==> src/rtl/pwr_sw_pkg.sv <==
// Shared types and default timing for the power-switch sequencer.
// The delay counter is sized from the longest of the three delays.
package pwr_sw_pkg;

  typedef enum logic [2:0] {
    ON     = 3'd0,
    ISO    = 3'd1,
    SW_OFF = 3'd2,
    OFF    = 3'd3,
    SW_ON  = 3'd4,
    SETTLE = 3'd5
  } pwr_state_t;

  localparam int ISO_DLY_DEF    = 2;
  localparam int SETTLE_CYC_DEF = 4;
  localparam int ACK_TMO_DEF    = 64;

  function automatic int max3(input int a, input int b, input int c);
    int m;
    m = (a > b) ? a : b;
    return (m > c) ? m : c;
  endfunction

endpackage

==> src/rtl/pwr_sw_ctrl_if.sv <==
// Handshake between the sequencer (slave) and the switch chain / power manager (master).
interface pwr_sw_ctrl_if;
  logic pwr_on_req;
  logic sw_ack;
  logic sw_ctrl_net;
  logic iso_en;
  logic pwr_ready;
  logic pwr_off;
  logic err_tmo;

  modport master (
    output pwr_on_req, sw_ack,
    input  sw_ctrl_net, iso_en, pwr_ready, pwr_off, err_tmo
  );

  modport slave (
    input  pwr_on_req, sw_ack,
    output sw_ctrl_net, iso_en, pwr_ready, pwr_off, err_tmo
  );
endinterface

==> src/rtl/pwr_dly_cnt.sv <==
// Saturating down-counter with synchronous load; flags when it sits at zero.
module pwr_dly_cnt #(
  parameter int CNT_W = 7
) (
  input  logic             clk,
  input  logic             rst,
  input  logic             load_i,
  input  logic [CNT_W-1:0] load_val_i,
  input  logic             dec_i,
  output logic             zero_o
);

  logic [CNT_W-1:0] cnt_q, cnt_d;

  // Load wins over decrement; decrement stops at zero.
  always_comb begin
    cnt_d = cnt_q;
    if (load_i) begin
      cnt_d = load_val_i;
    end else if (dec_i && (cnt_q != {CNT_W{1'b0}})) begin
      cnt_d = cnt_q - {{(CNT_W-1){1'b0}}, 1'b1};
    end else begin
      cnt_d = cnt_q;
    end
  end

  // Counter register.
  always_ff @(posedge clk or posedge rst) begin
    if (rst) begin
      cnt_q <= {CNT_W{1'b0}};
    end else begin
      cnt_q <= cnt_d;
    end
  end

  assign zero_o = (cnt_q == {CNT_W{1'b0}});

endmodule

==> src/rtl/pwr_sw_ctrl_chk.sv <==
// Isolation safety properties of the sequencer outputs.
module pwr_sw_ctrl_chk (
  input logic clk,
  input logic rst,
  input logic sw_ctrl_net_i,
  input logic iso_en_i,
  input logic pwr_ready_i
);

  a_iso_when_open: assert property (@(posedge clk) disable iff (rst)
    !sw_ctrl_net_i |-> iso_en_i);

  a_ready_clean: assert property (@(posedge clk) disable iff (rst)
    pwr_ready_i |-> (sw_ctrl_net_i && !iso_en_i));

endmodule

==> src/rtl/pwr_sw_ctrl.sv <==
// Header-switch sequencer for one gated domain: isolate -> open -> off,
// close -> settle -> un-isolate, with an ack wait bounded by a timeout.
module pwr_sw_ctrl
  import pwr_sw_pkg::*;
#(
  parameter int ISO_DLY    = ISO_DLY_DEF,
  parameter int SETTLE_CYC = SETTLE_CYC_DEF,
  parameter int ACK_TMO    = ACK_TMO_DEF,
  parameter int CNT_W      = $clog2(max3(ISO_DLY, SETTLE_CYC, ACK_TMO)) + 1
) (
  input logic          clk,
  input logic          rst,
  pwr_sw_ctrl_if.slave bus
);

  pwr_state_t       state_q, state_d;
  logic             err_q;
  logic             tmo_set_s;
  logic             cnt_load_s;
  logic [CNT_W-1:0] cnt_val_s;
  logic             cnt_dec_s;
  logic             cnt_zero_s;
  logic             sw_s, iso_s, rdy_s, off_s;

  pwr_dly_cnt #(.CNT_W(CNT_W)) u_cnt (
    .clk       (clk),
    .rst       (rst),
    .load_i    (cnt_load_s),
    .load_val_i(cnt_val_s),
    .dec_i     (cnt_dec_s),
    .zero_o    (cnt_zero_s)
  );

  // Next state and counter control; ack always beats timeout in the same cycle.
  always_comb begin
    state_d    = state_q;
    cnt_load_s = 1'b0;
    cnt_val_s  = {CNT_W{1'b0}};
    cnt_dec_s  = 1'b0;
    tmo_set_s  = 1'b0;
    case (state_q)
      ON: begin
        if (!bus.pwr_on_req) begin
          state_d    = ISO;
          cnt_load_s = 1'b1;
          cnt_val_s  = CNT_W'(ISO_DLY - 1);
        end else begin
          state_d = ON;
        end
      end
      ISO: begin
        if (cnt_zero_s) begin
          state_d    = SW_OFF;
          cnt_load_s = 1'b1;
          cnt_val_s  = CNT_W'(ACK_TMO - 1);
        end else begin
          cnt_dec_s = 1'b1;
        end
      end
      SW_OFF: begin
        if (!bus.sw_ack) begin
          state_d = OFF;
        end else if (cnt_zero_s) begin
          state_d   = OFF;
          tmo_set_s = 1'b1;
        end else begin
          cnt_dec_s = 1'b1;
        end
      end
      OFF: begin
        if (bus.pwr_on_req) begin
          state_d    = SW_ON;
          cnt_load_s = 1'b1;
          cnt_val_s  = CNT_W'(ACK_TMO - 1);
        end else begin
          state_d = OFF;
        end
      end
      SW_ON: begin
        if (bus.sw_ack || cnt_zero_s) begin
          state_d    = SETTLE;
          cnt_load_s = 1'b1;
          cnt_val_s  = CNT_W'(SETTLE_CYC - 1);
          tmo_set_s  = !bus.sw_ack;
        end else begin
          cnt_dec_s = 1'b1;
        end
      end
      SETTLE: begin
        if (cnt_zero_s) begin
          state_d = ON;
        end else begin
          cnt_dec_s = 1'b1;
        end
      end
      default: state_d = ON;
    endcase
  end

  // State and sticky timeout flag.
  always_ff @(posedge clk or posedge rst) begin
    if (rst) begin
      state_q <= ON;
      err_q   <= 1'b0;
    end else begin
      state_q <= state_d;
      err_q   <= err_q | tmo_set_s;
    end
  end

  // Outputs depend on state only; unknown encodings keep the clamp on.
  always_comb begin
    sw_s  = 1'b1;
    iso_s = 1'b1;
    rdy_s = 1'b0;
    off_s = 1'b0;
    case (state_q)
      ON:      begin iso_s = 1'b0; rdy_s = 1'b1; end
      ISO:     sw_s = 1'b1;
      SW_OFF:  sw_s = 1'b0;
      OFF:     begin sw_s = 1'b0; off_s = 1'b1; end
      SW_ON:   sw_s = 1'b1;
      SETTLE:  sw_s = 1'b1;
      default: sw_s = 1'b1;
    endcase
  end

  assign bus.sw_ctrl_net = sw_s;
  assign bus.iso_en      = iso_s;
  assign bus.pwr_ready   = rdy_s;
  assign bus.pwr_off     = off_s;
  assign bus.err_tmo     = err_q;

  pwr_sw_ctrl_chk u_chk (
    .clk          (clk),
    .rst          (rst),
    .sw_ctrl_net_i(sw_s),
    .iso_en_i     (iso_s),
    .pwr_ready_i  (rdy_s)
  );

endmodule

==> src/flat_wrapper.sv <==
// flat-port wrapper written by rule: the top's interface ports become plain ports
module pwr_sw_ctrl_flat import pwr_sw_pkg::*;
#(
  parameter int ISO_DLY    = ISO_DLY_DEF,
  parameter int SETTLE_CYC = SETTLE_CYC_DEF,
  parameter int ACK_TMO    = ACK_TMO_DEF,
  parameter int CNT_W      = $clog2(max3(ISO_DLY, SETTLE_CYC, ACK_TMO)) + 1
)
  (clk, rst, bus_pwr_on_req, bus_sw_ack, bus_sw_ctrl_net, bus_iso_en, bus_pwr_ready, bus_pwr_off, bus_err_tmo);
  pwr_sw_ctrl_if bus_i ();
  input logic clk;
  input logic rst;
  input wire logic [$bits(bus_i.pwr_on_req)-1:0] bus_pwr_on_req;
  input wire logic [$bits(bus_i.sw_ack)-1:0] bus_sw_ack;
  output wire logic [$bits(bus_i.sw_ctrl_net)-1:0] bus_sw_ctrl_net;
  output wire logic [$bits(bus_i.iso_en)-1:0] bus_iso_en;
  output wire logic [$bits(bus_i.pwr_ready)-1:0] bus_pwr_ready;
  output wire logic [$bits(bus_i.pwr_off)-1:0] bus_pwr_off;
  output wire logic [$bits(bus_i.err_tmo)-1:0] bus_err_tmo;
  assign bus_i.pwr_on_req = bus_pwr_on_req;
  assign bus_i.sw_ack = bus_sw_ack;
  assign bus_sw_ctrl_net = bus_i.sw_ctrl_net;
  assign bus_iso_en = bus_i.iso_en;
  assign bus_pwr_ready = bus_i.pwr_ready;
  assign bus_pwr_off = bus_i.pwr_off;
  assign bus_err_tmo = bus_i.err_tmo;
  pwr_sw_ctrl #(.ISO_DLY(ISO_DLY), .SETTLE_CYC(SETTLE_CYC), .ACK_TMO(ACK_TMO), .CNT_W(CNT_W)) u_core (.clk(clk), .rst(rst), .bus(bus_i));
endmodule
==> config.mk <==
export PLATFORM = asap7
export DESIGN_NAME = pwr_sw_ctrl_flat
export DESIGN_NICKNAME = d
export VERILOG_FILES = /design/src/rtl/pwr_sw_pkg.sv /design/src/rtl/pwr_sw_ctrl_if.sv /design/src/rtl/pwr_dly_cnt.sv /design/src/rtl/pwr_sw_ctrl_chk.sv /design/src/rtl/pwr_sw_ctrl.sv /design/src/flat_wrapper.sv
export SDC_FILE = /design/constraint.sdc
export NUM_CORES = 1
export LEC_CHECK = 0
export ABC_AREA = 1
export BUFFER_PORTS_ARGS = -buffer_cell BUFx2_ASAP7_75t_R
export CAP_MARGIN = 20
export CORE_MARGIN = 1.5
export CORE_UTILIZATION = 45
export CORNER = BC
export DETAILED_ROUTE_END_ITERATION = 8
export GPL_TIMING_DRIVEN = 0
export PLACE_DENSITY = 0.61
export SLEW_MARGIN = 20
export SYNTH_ARGS = -nofsm -noshare
export SYNTH_HDL_FRONTEND = slang
export SYNTH_SLANG_ARGS = --single-unit
export TNS_END_PERCENT = 50
==> constraint.sdc <==
# times in ps, capacitances in fF
create_clock -name clk -period 225 [get_ports clk]
set_input_delay 11.25 -clock clk [delete_from_list [all_inputs] [get_ports clk]]
set_output_delay 11.25 -clock clk [all_outputs]
set_load 2 [all_outputs]
==> results by group, run 1 <==
Outcome
  – Outcome: finished, final reports clean

Logic synthesis
  – Share of the synthesized area in the top cell type: 0.328
  – Leading register cell type out of synthesis: DFFASRHQNx1
  – Post-synthesis sequential area ratio: 0.328
  – Area contributors post-synth: DFFASRHQNx1 33%, OAI21x1 8.3%, NAND3x1 7.6%, AOI21x1 6.4%, NAND2x1 5.5%
  – Cell taking the most area after synthesis: DFFASRHQNx1
  – Top cells by count, synth: 13 x INVx1, 11 x DFFASRHQNx1, 9 x OAI21x1, 8 x NAND2x1
  – Syn. warnings: 1
  – Post-Synthesis Cell Area: 12.7 um2
  – Register bit count reported by yosys: 11
  – Async S/R FF share, synth: 1.00
  – Netlist cell types: 23
  – Mean post-synth cell area: 0.135 um2
  – Count leader, synth: INVx1
  – Mapped Cells: 94

Routing
  – M3 routed WL: 108 um
  – Routed WL: 209 um
  – Drt wl/cell: 1.35 um
  – M4 wire len: 11 um
  – Router iterations before antenna repair: 2
  – M2 wire length: 81 um
  – Via count: 814
  – DRC: 0
  – Vias per inst: 5.25
  – Post-route ant nets: 0
  – 1st-iter DRT viols: 28

Clock tree
  – CTS tree: built
  – Skew-Pair Late Insertion Delay: 30 ps
  – H-tree Lvls: 1
  – Num CTS Buffers: 3
  – Post-CTS Setup Bufs: 0
  – Clk sinks: 11
  – CTS Buffer Depth: 2
  – Clk pin slew, worst setup/hold paths: 16 ps
  – Clock Tree Root: BUFx2

Worst hold path
  – Hold_sp: bus_sw_ack
  – Hold Path Sink: u_core.bus.err_tmo$_DFF_PP0_
  – Min-delay worst type: primary input to flop
  – Hold-critical path depth: 4

GRT
  – Vias in the first global route: 801
  – First-pass GRT wire length: 362 um
  – Gr ovfl total: 0
  – Largest net degree at the start of global routing: 12
  – All-Layer GR Usage: 0.0414

Timing
  – Slew @ Worst Pin: 79.9 ps
  – Final Setup Violations: 0
  – RSZ-0062 raised after global routing: no
  – Final-report hold violation count: 0
  – Max-slew headroom: 0.750
  – Fmax: 4590 MHz
  – Setup TNS Final: 0 ps
  – Max-slew violations: 0
  – Period Utilization, post-route: 0.968
  – Clock skew: 1.65 ps
  – Fin crit period: 218 ps

Critical path
  – Critical path type: flop to flop
  – Worst path cell trace: INVx3 -> NOR2x1 -> NAND2x1 -> OAI21x1 -> OAI21x1 -> OR2x2 -> AND3x2
  – Startpoint Class: flop
  – Largest stage delay on the critical path: 61 ps
  – CP arrival: 235 ps
  – Flop-to-flop setup slack: 7 ps
  – Worst R2R Start: u_core.state_q[2]$_DFFE_PP0P_
  – Critical Path Sink Type: flop
  – Critical-path top delay cell: DFFASRHQNx1
  – CP Max Fanout: 10
  – Critical Path RT: 242 ps
  – Crit-path most repeated cell: OAI21x1
  – Reg-to-Reg End: u_core.u_cnt.cnt_q[6]$_DFFE_PP0P_
  – Worst reg-to-reg path cell count: 7

Floorplan
  – Die width: 8.31 um
  – Cell row count: 19
  – Io pins: 9
  – Die footprint: 69.1 um2
  – Die height: 8.31 um
  – Starting Density: 0.468
  – Core ar.: 27.1 um2

Power and ir drop
  – PD cells: 46,500 mW/mm2
  – Leak pwr: 8.01 nW
  – Worst vdd ir: 16,000 uV

Flow run
  – Max cap viols: 0

Cells and area
  – Share of layout cells above drive strength 1: 0.316
  – Nets@finish: 122
  – Area grow syn2layout: 19.6%
  – Antenna Diode Count: 0
  – Layout Utilization: 0.560

Place
  – Port Buffers: 8
  – Hpwl dp: 166 um
  – RePlAce Congestion: 0.464
[layout by cell type (no fill, tap or decap), drive strengths merged, types with 3 or more instances in the layout]
cell type  count
AND3           4
DFFASRHQN     11
XOR2           3
NAND3          6
OAI21          9
NAND2         12
TIEHI         11
BUF           16
AOI21          7
INV           16
NOR2          11
AO21           3
[layout make-up]
cell class / count / area, um2
Buffer: 3 / 0.437
Clock buffer: 4 / 0.292
Fill cell: 170 / 12.0
Inverter: 16 / 0.773
Multi-Input combinational cell: 63 / 7.28
Sequential cell: 11 / 4.17
Tap cell: 38 / 1.11
Tie cell: 11 / 0.481
Timing Repair Buffer: 9 / 0.656
[how the worst max path moves through the flow]
stage               slack [ps]  cells after the start                                 to                           from
floorplan                   24                      7  u_core.u_cnt.cnt_q[6]$_DFFE_PP0P_  u_core.state_q[2]$_DFFE_PP0P_
global placement            11                      7  u_core.u_cnt.cnt_q[6]$_DFFE_PP0P_  u_core.state_q[2]$_DFFE_PP0P_
detailed placement          11                      7  u_core.u_cnt.cnt_q[6]$_DFFE_PP0P_  u_core.state_q[2]$_DFFE_PP0P_
CTS                          8                      7  u_core.u_cnt.cnt_q[6]$_DFFE_PP0P_  u_core.state_q[2]$_DFFE_PP0P_
global route                 2                      7  u_core.u_cnt.cnt_q[6]$_DFFE_PP0P_  u_core.state_q[2]$_DFFE_PP0P_
finish                       7                      7  u_core.u_cnt.cnt_q[6]$_DFFE_PP0P_  u_core.state_q[2]$_DFFE_PP0P_
[sequential cells by signal, summed over array words and instances (netlist names)]
signal,cells
u_core.state_q,3
u_core.u_cnt.cnt_q,7
u_core.bus.err_tmo,1
[repair_timing]
action / 4_1_cts / 5_1_grt
hold buffers: 1 / 0
hold endpoints to repair: 11 / 0
gates resized for setup: 0 / 0
[cells by family (layout without fill, tap and decap cells)]
family                    count (synthesis)  after routing  synth area share
other                                     1             11           0.00344
DFF                                      11             11             0.328
xor gates and xnor gates                  4              4            0.0505
and+or+nand+nor                          38             38             0.335
buffers and inverters                    19             32            0.0953
AOI/OAI and AO/OA                        21             21             0.187
[layer usage]
metal,part of all wire,vias to the layer above,GRT usage
M3,0.52,33,0.0874
M7,0,-,0
M6,0,0,0
M5,0.033,0,0.0208
M2,0.39,444,0.0859
M4,0.053,7,0.00661
M1,-,330,-
[power breakdown]
group / internal (mW) / total [mW] / switching, mW
combinational: 0.211 / 0.508 / 0.298
clock: 0.0236 / 0.0491 / 0.0255
sequential: 0.117 / 0.150 / 0.0327
total: 0.351 / 0.707 / 0.356
[critical path: cells and delay by family (launching register included)]
kind / cells / cell delay (ps)
AO/OA/AOI/OAI: 2 / 50
buffers and inverters: 1 / 18
flip-flops: 1 / 61
AND/OR/NAND/NOR: 4 / 71
[stage by stage]
stage                     cells  instance area [um2]  power, mW  hold slack (ps)  worst slack (ps)
after floorplan             104                 13.1      0.607             10.8              23.8
after global placement      150                 14.8      0.662             27.4              10.5
after detailed placement    150                 14.8      0.665             28.2              10.8
after CTS                   155                 15.2      0.715             4.37              7.71
after global routing        155                 15.2      0.737             4.99              2.07
final                       155                 15.2      0.707             5.36              7.11
(Power assumes the default switching activity.)
==> run 2, diff against run 1 <==
--- a/config.mk
+++ b/config.mk
@@ -13,7 +13,7 @@
 export CORNER = BC
 export DETAILED_ROUTE_END_ITERATION = 8
 export GPL_TIMING_DRIVEN = 0
-export PLACE_DENSITY = 0.61
+export PLACE_DENSITY = 0.65
 export SLEW_MARGIN = 20
 export SYNTH_ARGS = -nofsm -noshare
 export SYNTH_HDL_FRONTEND = slang
==> run 2 against run 1 <==
Compared with the run above:
- combinational power barely moved
- sequential power is essentially flat
- wire length decreased by 5.3%
- utilization unchanged
==> results by group, run 2 (same netlist as run 1, synthesis figures left out) <==
Cells and area
  – Final cell count without fillers: 155 (unchanged)
  – Number of flip-flops in the largest register: 7 (unchanged)
  – Largest Register: u_core.u_cnt.cnt_q
  – Post-route cell area: 15.2 um2 (unchanged)
  – Commonest non-fill, non-tap cells in the layout: 13 x INVx1, 13 x BUFx2, 11 x DFFASRHQNx1, 11 x TIEHIx1, 9 x OAI21x1
  – Antenna Diode Count: 0 (unchanged)
  – Layout Utilization: 0.560 (unchanged)
  – Nets@finish: 122 (unchanged)
  – Area grow syn2layout: 19.6% (unchanged)
  – Area of the multi-input gates: 7.28 um2 (unchanged)
  – Fill cell instance count of the final layout: 158 (-7.1%)
  – Share of layout cells above drive strength 1: 0.316 (unchanged)
  – Storage element area: 4.17 um2 (unchanged)

Power and ir drop
  – Worst vdd ir: 13,500 uV (-16%)
  – Leak pwr: 8.01 nW (unchanged)
  – PD cells: 46,600 mW/mm2 (+0.16%)
  – Overall power: 0.708 mW (+0.16%)

Routing
  – 1st-iter DRT viols: 19 (-32%)
  – M4 wire len: 11 um (unchanged)
  – M3 routed WL: 99 um (-8.3%)
  – Drt wl/cell: 1.28 um (-5.3%)
  – Via count: 811 (-0.37%)
  – DRC: 0 (unchanged)
  – Post-route ant nets: 0 (unchanged)
  – Vias per inst: 5.23 (-0.37%)
  – Routed WL: 198 um (-5.3%)
  – Router iterations before antenna repair: 2 (unchanged)
  – M2 wire length: 82 um (+1.2%)

Clock tree
  – Clk sinks: 11 (unchanged)
  – Post-CTS Setup Bufs: 0 (unchanged)
  – Post-CTS sizing: 0 (unchanged)
  – Hold Buf Count CTS: 1 (unchanged)
  – CTS Buffer Depth: 2 (unchanged)
  – Skew-Pair Late Insertion Delay: 30 ps (about the same)
  – H-tree Lvls: 1 (unchanged)
  – CTS tree: built
  – Num CTS Buffers: 3 (unchanged)
  – Clk pin slew, worst setup/hold paths: 16 ps (about the same)
  – Clock Tree Root: BUFx2

GRT
  – Largest net degree at the start of global routing: 12 (unchanged)
  – All-Layer GR Usage: 0.0400 (-0.00144)
  – Vias in the first global route: 809 (+1.0%)
  – First-pass GRT wire length: 356 um (-1.7%)
  – Gr ovfl total: 0 (unchanged)

Timing
  – Clock skew: 1.70 ps (+0.0441 ps)
  – Max-slew violations: 0 (unchanged)
  – Period Utilization, post-route: 0.967 (-0.00148)
  – Fin crit period: 218 ps (-0.333 ps)
  – Final Setup Violations: 0 (unchanged)
  – Slew @ Worst Pin: 79.2 ps (-0.785 ps)
  – PnR worst setup slack: 7.44 ps (+0.333 ps)
  – Max-slew headroom: 0.753 (+0.00245)
  – WHS: 3.98 ps (-1.37 ps)
  – RSZ-0062 raised after global routing: no
  – Fmax: 4600 MHz (+0.15%)
  – Setup TNS Final: 0 ps (unchanged)
  – Final-report hold violation count: 0 (unchanged)

Critical path
  – Startpoint Class: flop
  – Worst path cell trace: INVx3 -> NOR2x1 -> NAND2x1 -> OAI21x1 -> OAI21x1 -> OR2x2 -> AND3x2
  – Instance count on the critical path: 7 (unchanged)
  – Critical Path RT: 242 ps (about the same)
  – Crit-path most repeated cell: OAI21x1
  – Critical path type: flop to flop
  – Critical-path top delay cell: DFFASRHQNx1
  – Critical Path Sink Type: flop
  – Worst reg-to-reg path cell count: 7 (unchanged)
  – Worst Path Buf+Inv: 1 (unchanged)
  – CP arrival: 234 ps (about the same)
  – Largest delay share family, worst path: simple AND/OR/NAND/NOR gates
  – CP Max Fanout: 10 (unchanged)
  – Largest stage delay on the critical path: 62 ps (about the same)

Floorplan
  – Core ar.: 27.1 um2 (unchanged)
  – Die width: 8.31 um (unchanged)
  – Die height: 8.31 um (unchanged)
  – Io pins: 9 (unchanged)
  – Cell row count: 19 (unchanged)
  – Die footprint: 69.1 um2 (unchanged)
  – Starting Density: 0.468 (unchanged)

Place
  – Dpl cells: 150 (unchanged)
  – Hpwl dp: 164 um (-1.2%)
  – Pre-CTS setup slack: 10.7 ps (-0.132 ps)
  – Port Buffers: 8 (unchanged)
  – Placed cell area: 14.8 um2 (unchanged)
  – RePlAce Congestion: 0.501 (+8.0%)

Worst hold path
  – Hold-critical path depth: 4 (unchanged)
  – Min-delay worst type: primary input to flop

Flow run
  – Max cap viols: 0 (unchanged)

Outcome
  – Outcome: finished, final reports clean
## run 2: worst reg2reg max path: stages (launching register included)
cell and delay, ps:
DFFASRHQNx1 62, INVx3 19, NOR2x1 15, NAND2x1 12
OAI21x1 11, OAI21x1 38, OR2x2 28, AND3x2 19
## run 2: layout make-up
cell class / instances / share of cell area
tap: 38 / 0.0729
tie: 11 / 0.0317
buffer: 3 / 0.0288
timing repair buffer: 9 / 0.0432
sequential: 11 / 0.274
multi-input combinational: 63 / 0.479
inverter: 16 / 0.0509
clock buffer: 4 / 0.0192
## run 2: power breakdown
| group | leakage [nW] | switching [mW] | internal [mW] |
|---|---|---|---|
| Sequential | 1.26 | 0.0325 | 0.117 |
| Clock | 0.174 | 0.0262 | 0.0236 |
| Combinational | 6.58 | 0.299 | 0.211 |
## run 2: routing by layer
layer,global-route usage,up-vias,part of all wire
M3,0.0783,28,0.50
M5,0.0134,0,0.025
M2,0.0897,444,0.41
M7,0,-,0
M1,-,330,-
M6,0,0,0
M4,0.0132,9,0.056
## run 2: final timing paths
check                      slack [ps]                     startpoint                           endpoint
max                                 7  u_core.state_q[2]$_DFFE_PP0P_  u_core.u_cnt.cnt_q[6]$_DFFE_PP0P_
min                                 4                     bus_sw_ack       u_core.bus.err_tmo$_DFF_PP0_
max reg2reg                         7  u_core.state_q[2]$_DFFE_PP0P_  u_core.u_cnt.cnt_q[6]$_DFFE_PP0P_
min reg2reg                        38   u_core.bus.err_tmo$_DFF_PP0_       u_core.bus.err_tmo$_DFF_PP0_
max in group asynchronous         206                            rst  u_core.u_cnt.cnt_q[3]$_DFFE_PP0P_
min in group asynchronous           6                            rst  u_core.u_cnt.cnt_q[4]$_DFFE_PP0P_
==> run 3, diff against run 2 <==
--- a/config.mk
+++ b/config.mk
@@ -11,9 +11,11 @@
 export CORE_MARGIN = 1.5
 export CORE_UTILIZATION = 45
 export CORNER = BC
+export CTS_BUF_LIST = BUFx4_ASAP7_75t_R BUFx8_ASAP7_75t_R BUFx16f_ASAP7_75t_R
 export DETAILED_ROUTE_END_ITERATION = 8
 export GPL_TIMING_DRIVEN = 0
 export PLACE_DENSITY = 0.65
+export REMOVE_ABC_BUFFERS = 1
 export SLEW_MARGIN = 20
 export SYNTH_ARGS = -nofsm -noshare
 export SYNTH_HDL_FRONTEND = slang
==> run 3 against run 2 <==
Compared with the run above:
- the run now ends with negative hold slack unresolved
- clock-buffer cell count is 1 lower
- final area rose by 0.19%
- critical path type unchanged
- combinational power is 3% lower
- cell count rose by 0.65%
- critical endpoint is now u_core.u_cnt.cnt_q[3]$_DFFE_PP0P_
- register-to-register slack about the same
- clock skew increased by 0.058 ps
- sequential share of layout area decreased by 0.052 points
- total power about the same
- hold slack worse by 4.3 ps
==> results by group, run 3 (same netlist as run 1, synthesis figures left out) <==
Floorplan
  – Starting Density: 0.468 (unchanged)
  – Cell row count: 19 (unchanged)
  – Io pins: 9 (unchanged)
  – Die height: 8.31 um (unchanged)
  – Core ar.: 27.1 um2 (unchanged)
  – Die width: 8.31 um (unchanged)
  – Die footprint: 69.1 um2 (unchanged)

Clock tree
  – CTS tree: built
  – Clk pin slew, worst setup/hold paths: 13 ps (-3 ps)
  – Post-CTS sizing: 0 (unchanged)
  – Skew-Pair Late Insertion Delay: 36 ps (+7 ps)
  – Num CTS Buffers: 3 (unchanged)
  – Clk sinks: 11 (unchanged)
  – H-tree Lvls: 1 (unchanged)
  – Clock Tree Root: BUFx4
  – CTS Buffer Depth: 2 (unchanged)

Place
  – Port Buffers: 8 (unchanged)
  – Pre-CTS setup slack: -4.56 ps (-15.3 ps)
  – Hpwl dp: 151 um (-7.8%)
  – RePlAce Congestion: 0.499 (-0.40%)
  – Placed cell area: 14.4 um2 (-2.9%)

Cells and area
  – Fill cell instance count of the final layout: 162 (+2.5%)
  – Largest Register: u_core.u_cnt.cnt_q
  – Storage element area: 4.17 um2 (unchanged)
  – Nets@finish: 123 (+0.82%)
  – Antenna Diode Count: 0 (unchanged)
  – Most common cell after layout, fill and taps aside: INVx1
  – Area of the multi-input gates: 7.28 um2 (unchanged)
  – Area grow syn2layout: 19.9%
  – Layout Utilization: 0.561 (+0.00107)
  – Commonest non-fill, non-tap cells in the layout: 13 x INVx1, 11 x DFFASRHQNx1, 11 x TIEHIx1, 10 x BUFx2, 9 x OAI21x1
  – Number of flip-flops in the largest register: 7 (unchanged)
  – Post-route cell area: 15.2 um2 (+0.19%)
  – Share of layout cells above drive strength 1: 0.322 (+0.00579)

Routing
  – M2 wire length: 80 um (-2.4%)
  – Drt wl/cell: 1.23 um (-3.7%)
  – Post-route ant nets: 0 (unchanged)
  – Vias per inst: 5.20 (-0.64%)
  – 1st-iter DRT viols: 13 (-6)
  – Router iterations before antenna repair: 2 (unchanged)
  – M4 wire len: 9 um (-18%)
  – DRC: 0 (unchanged)
  – M3 routed WL: 95 um (-4.0%)
  – Via count: 811 (unchanged)
  – Highest routed layer: M5
  – Routed WL: 192 um (-3.0%)

GRT
  – All-Layer GR Usage: 0.0375 (-0.00249)
  – Vias in the first global route: 773 (-4.4%)
  – Gr ovfl total: 0 (unchanged)
  – First-pass GRT wire length: 336 um (-5.6%)
  – Largest net degree at the start of global routing: 13 (+1)

Critical path
  – Critical path type: flop to flop
  – Critical Path RT: 247 ps (+5 ps)
  – CP arrival: 241 ps (+6 ps)
  – Worst reg-to-reg path cell count: 8 (+1)
  – Flop-to-flop setup slack: 6 ps (about the same)
  – Critical Path Sink Type: flop
  – Startpoint Class: flop
  – CP Max Fanout: 12 (+2)

Power and ir drop
  – Comb pwr share: 0.699 (-0.020)
  – Pint: 0.353 mW (+0.54%)
  – P_sw: 0.356 mW (-0.47%)
  – Sw frac: 0.502 (-0.00251)
  – Worst vdd ir: 16,600 uV (+23%)
  – PD cells: 46,500 mW/mm2 (-0.16%)
  – Clock network fraction of design power: 0.086 (+0.016)
  – Leak pwr: 7.92 nW (-1.2%)
  – Reg power frac: 0.215 (+0.004)

Timing
  – Max-slew violations: 0 (unchanged)
  – Final-report hold violation count: 4 (+4)
  – Fin crit period: 219 ps (+0.954 ps)
  – Fmax: 4580 MHz (-0.44%)
  – PnR worst setup slack: 6.48 ps (-0.954 ps)
  – Final Setup Violations: 0 (unchanged)
  – Slew @ Worst Pin: 76.4 ps (-2.73 ps)
  – Setup TNS Final: 0 ps (unchanged)
  – WHS: -0.268 ps (-4.25 ps)
  – Clock skew: 1.75 ps (+0.0579 ps)
  – Max-slew headroom: 0.761 (+0.00852)
  – Period Utilization, post-route: 0.971 (+0.00424)

Flow run
  – Max cap viols: 0 (unchanged)

Outcome
  – Outcome: finished, violations left
  – Failing checks: negative hold slack

Worst hold path
  – Min-delay worst type: primary input to async pin
## run 3: cell count changes in the layout (fill, tap and decap cells not counted), sizes merged
cell / delta
INV: +1
## run 3: per-stage QoR
step	hold WS, ps	power (mW)	cells
2_1_floorplan	10.8	0.578	101
3_3_place_gp	27.3	0.627	147
3_5_place_dp	27.3	0.631	147
4_1_cts	0.740	0.697	154
5_1_grt	2.12	0.736	156
6_report	-0.268	0.708	156
## run 3: path summary, 6_finish.rpt
kind	start	end
min in group clk	bus_pwr_on_req	u_core.u_cnt.cnt_q[1]$_DFFE_PP0P_
max in group asynchronous	rst	u_core.u_cnt.cnt_q[5]$_DFFE_PP0P_
hold reg to reg	u_core.bus.err_tmo$_DFF_PP0_	u_core.bus.err_tmo$_DFF_PP0_
setup / recovery	u_core.state_q[0]$_DFFE_PP0P_	u_core.u_cnt.cnt_q[3]$_DFFE_PP0P_
hold / removal	rst	u_core.u_cnt.cnt_q[1]$_DFFE_PP0P_
setup reg to reg	u_core.state_q[0]$_DFFE_PP0P_	u_core.u_cnt.cnt_q[3]$_DFFE_PP0P_
## run 3: power groups by stage
stage	registers (mW)	logic, mW	clock network, mW
4_1_cts	0.160	0.477	0.0609
3_3_place_gp	0.165	0.462	0
3_5_place_dp	0.166	0.464	0
5_1_grt	0.154	0.518	0.0636
6_report	0.152	0.495	0.0607
2_1_floorplan	0.162	0.416	0
## run 3: routing by layer
layer | vias to the layer above | track usage
M7 | - | 0
M6 | 0 | 0
M5 | 0 | 0.0165
M4 | 11 | 0.0132
M3 | 30 | 0.0696
M2 | 438 | 0.0845
M1 | 332 | -
## run 3: final cells by class
type | count | area share
tap | 38 | 0.0728
sequential | 11 | 0.274
inverter | 16 | 0.0508
tie | 11 | 0.0316
clock inverter | 1 | 0.00383
timing repair buffer | 13 | 0.0690
clock buffer | 3 | 0.0201
multi-input combinational | 63 | 0.478
## run 3: worst max-delay path, cell delays in order, from the launching register on
cell,delay [ps]
DFFASRHQNx1,49
BUFx3,20
NAND2x1,13
NOR2x1,10
NOR2x1,11
AOI21x1,20
NOR2x2,30
AND2x2,34
OAI21x1,12
## run 3: what timing repair did
action / in CTS / in global routing
hold buffers: 2 / 0
cloned: 0 / 0
setup endpoints to repair: 5 / 7
endpoints found under the hold margin: 12 / 0
setup buffers: 1 / 2
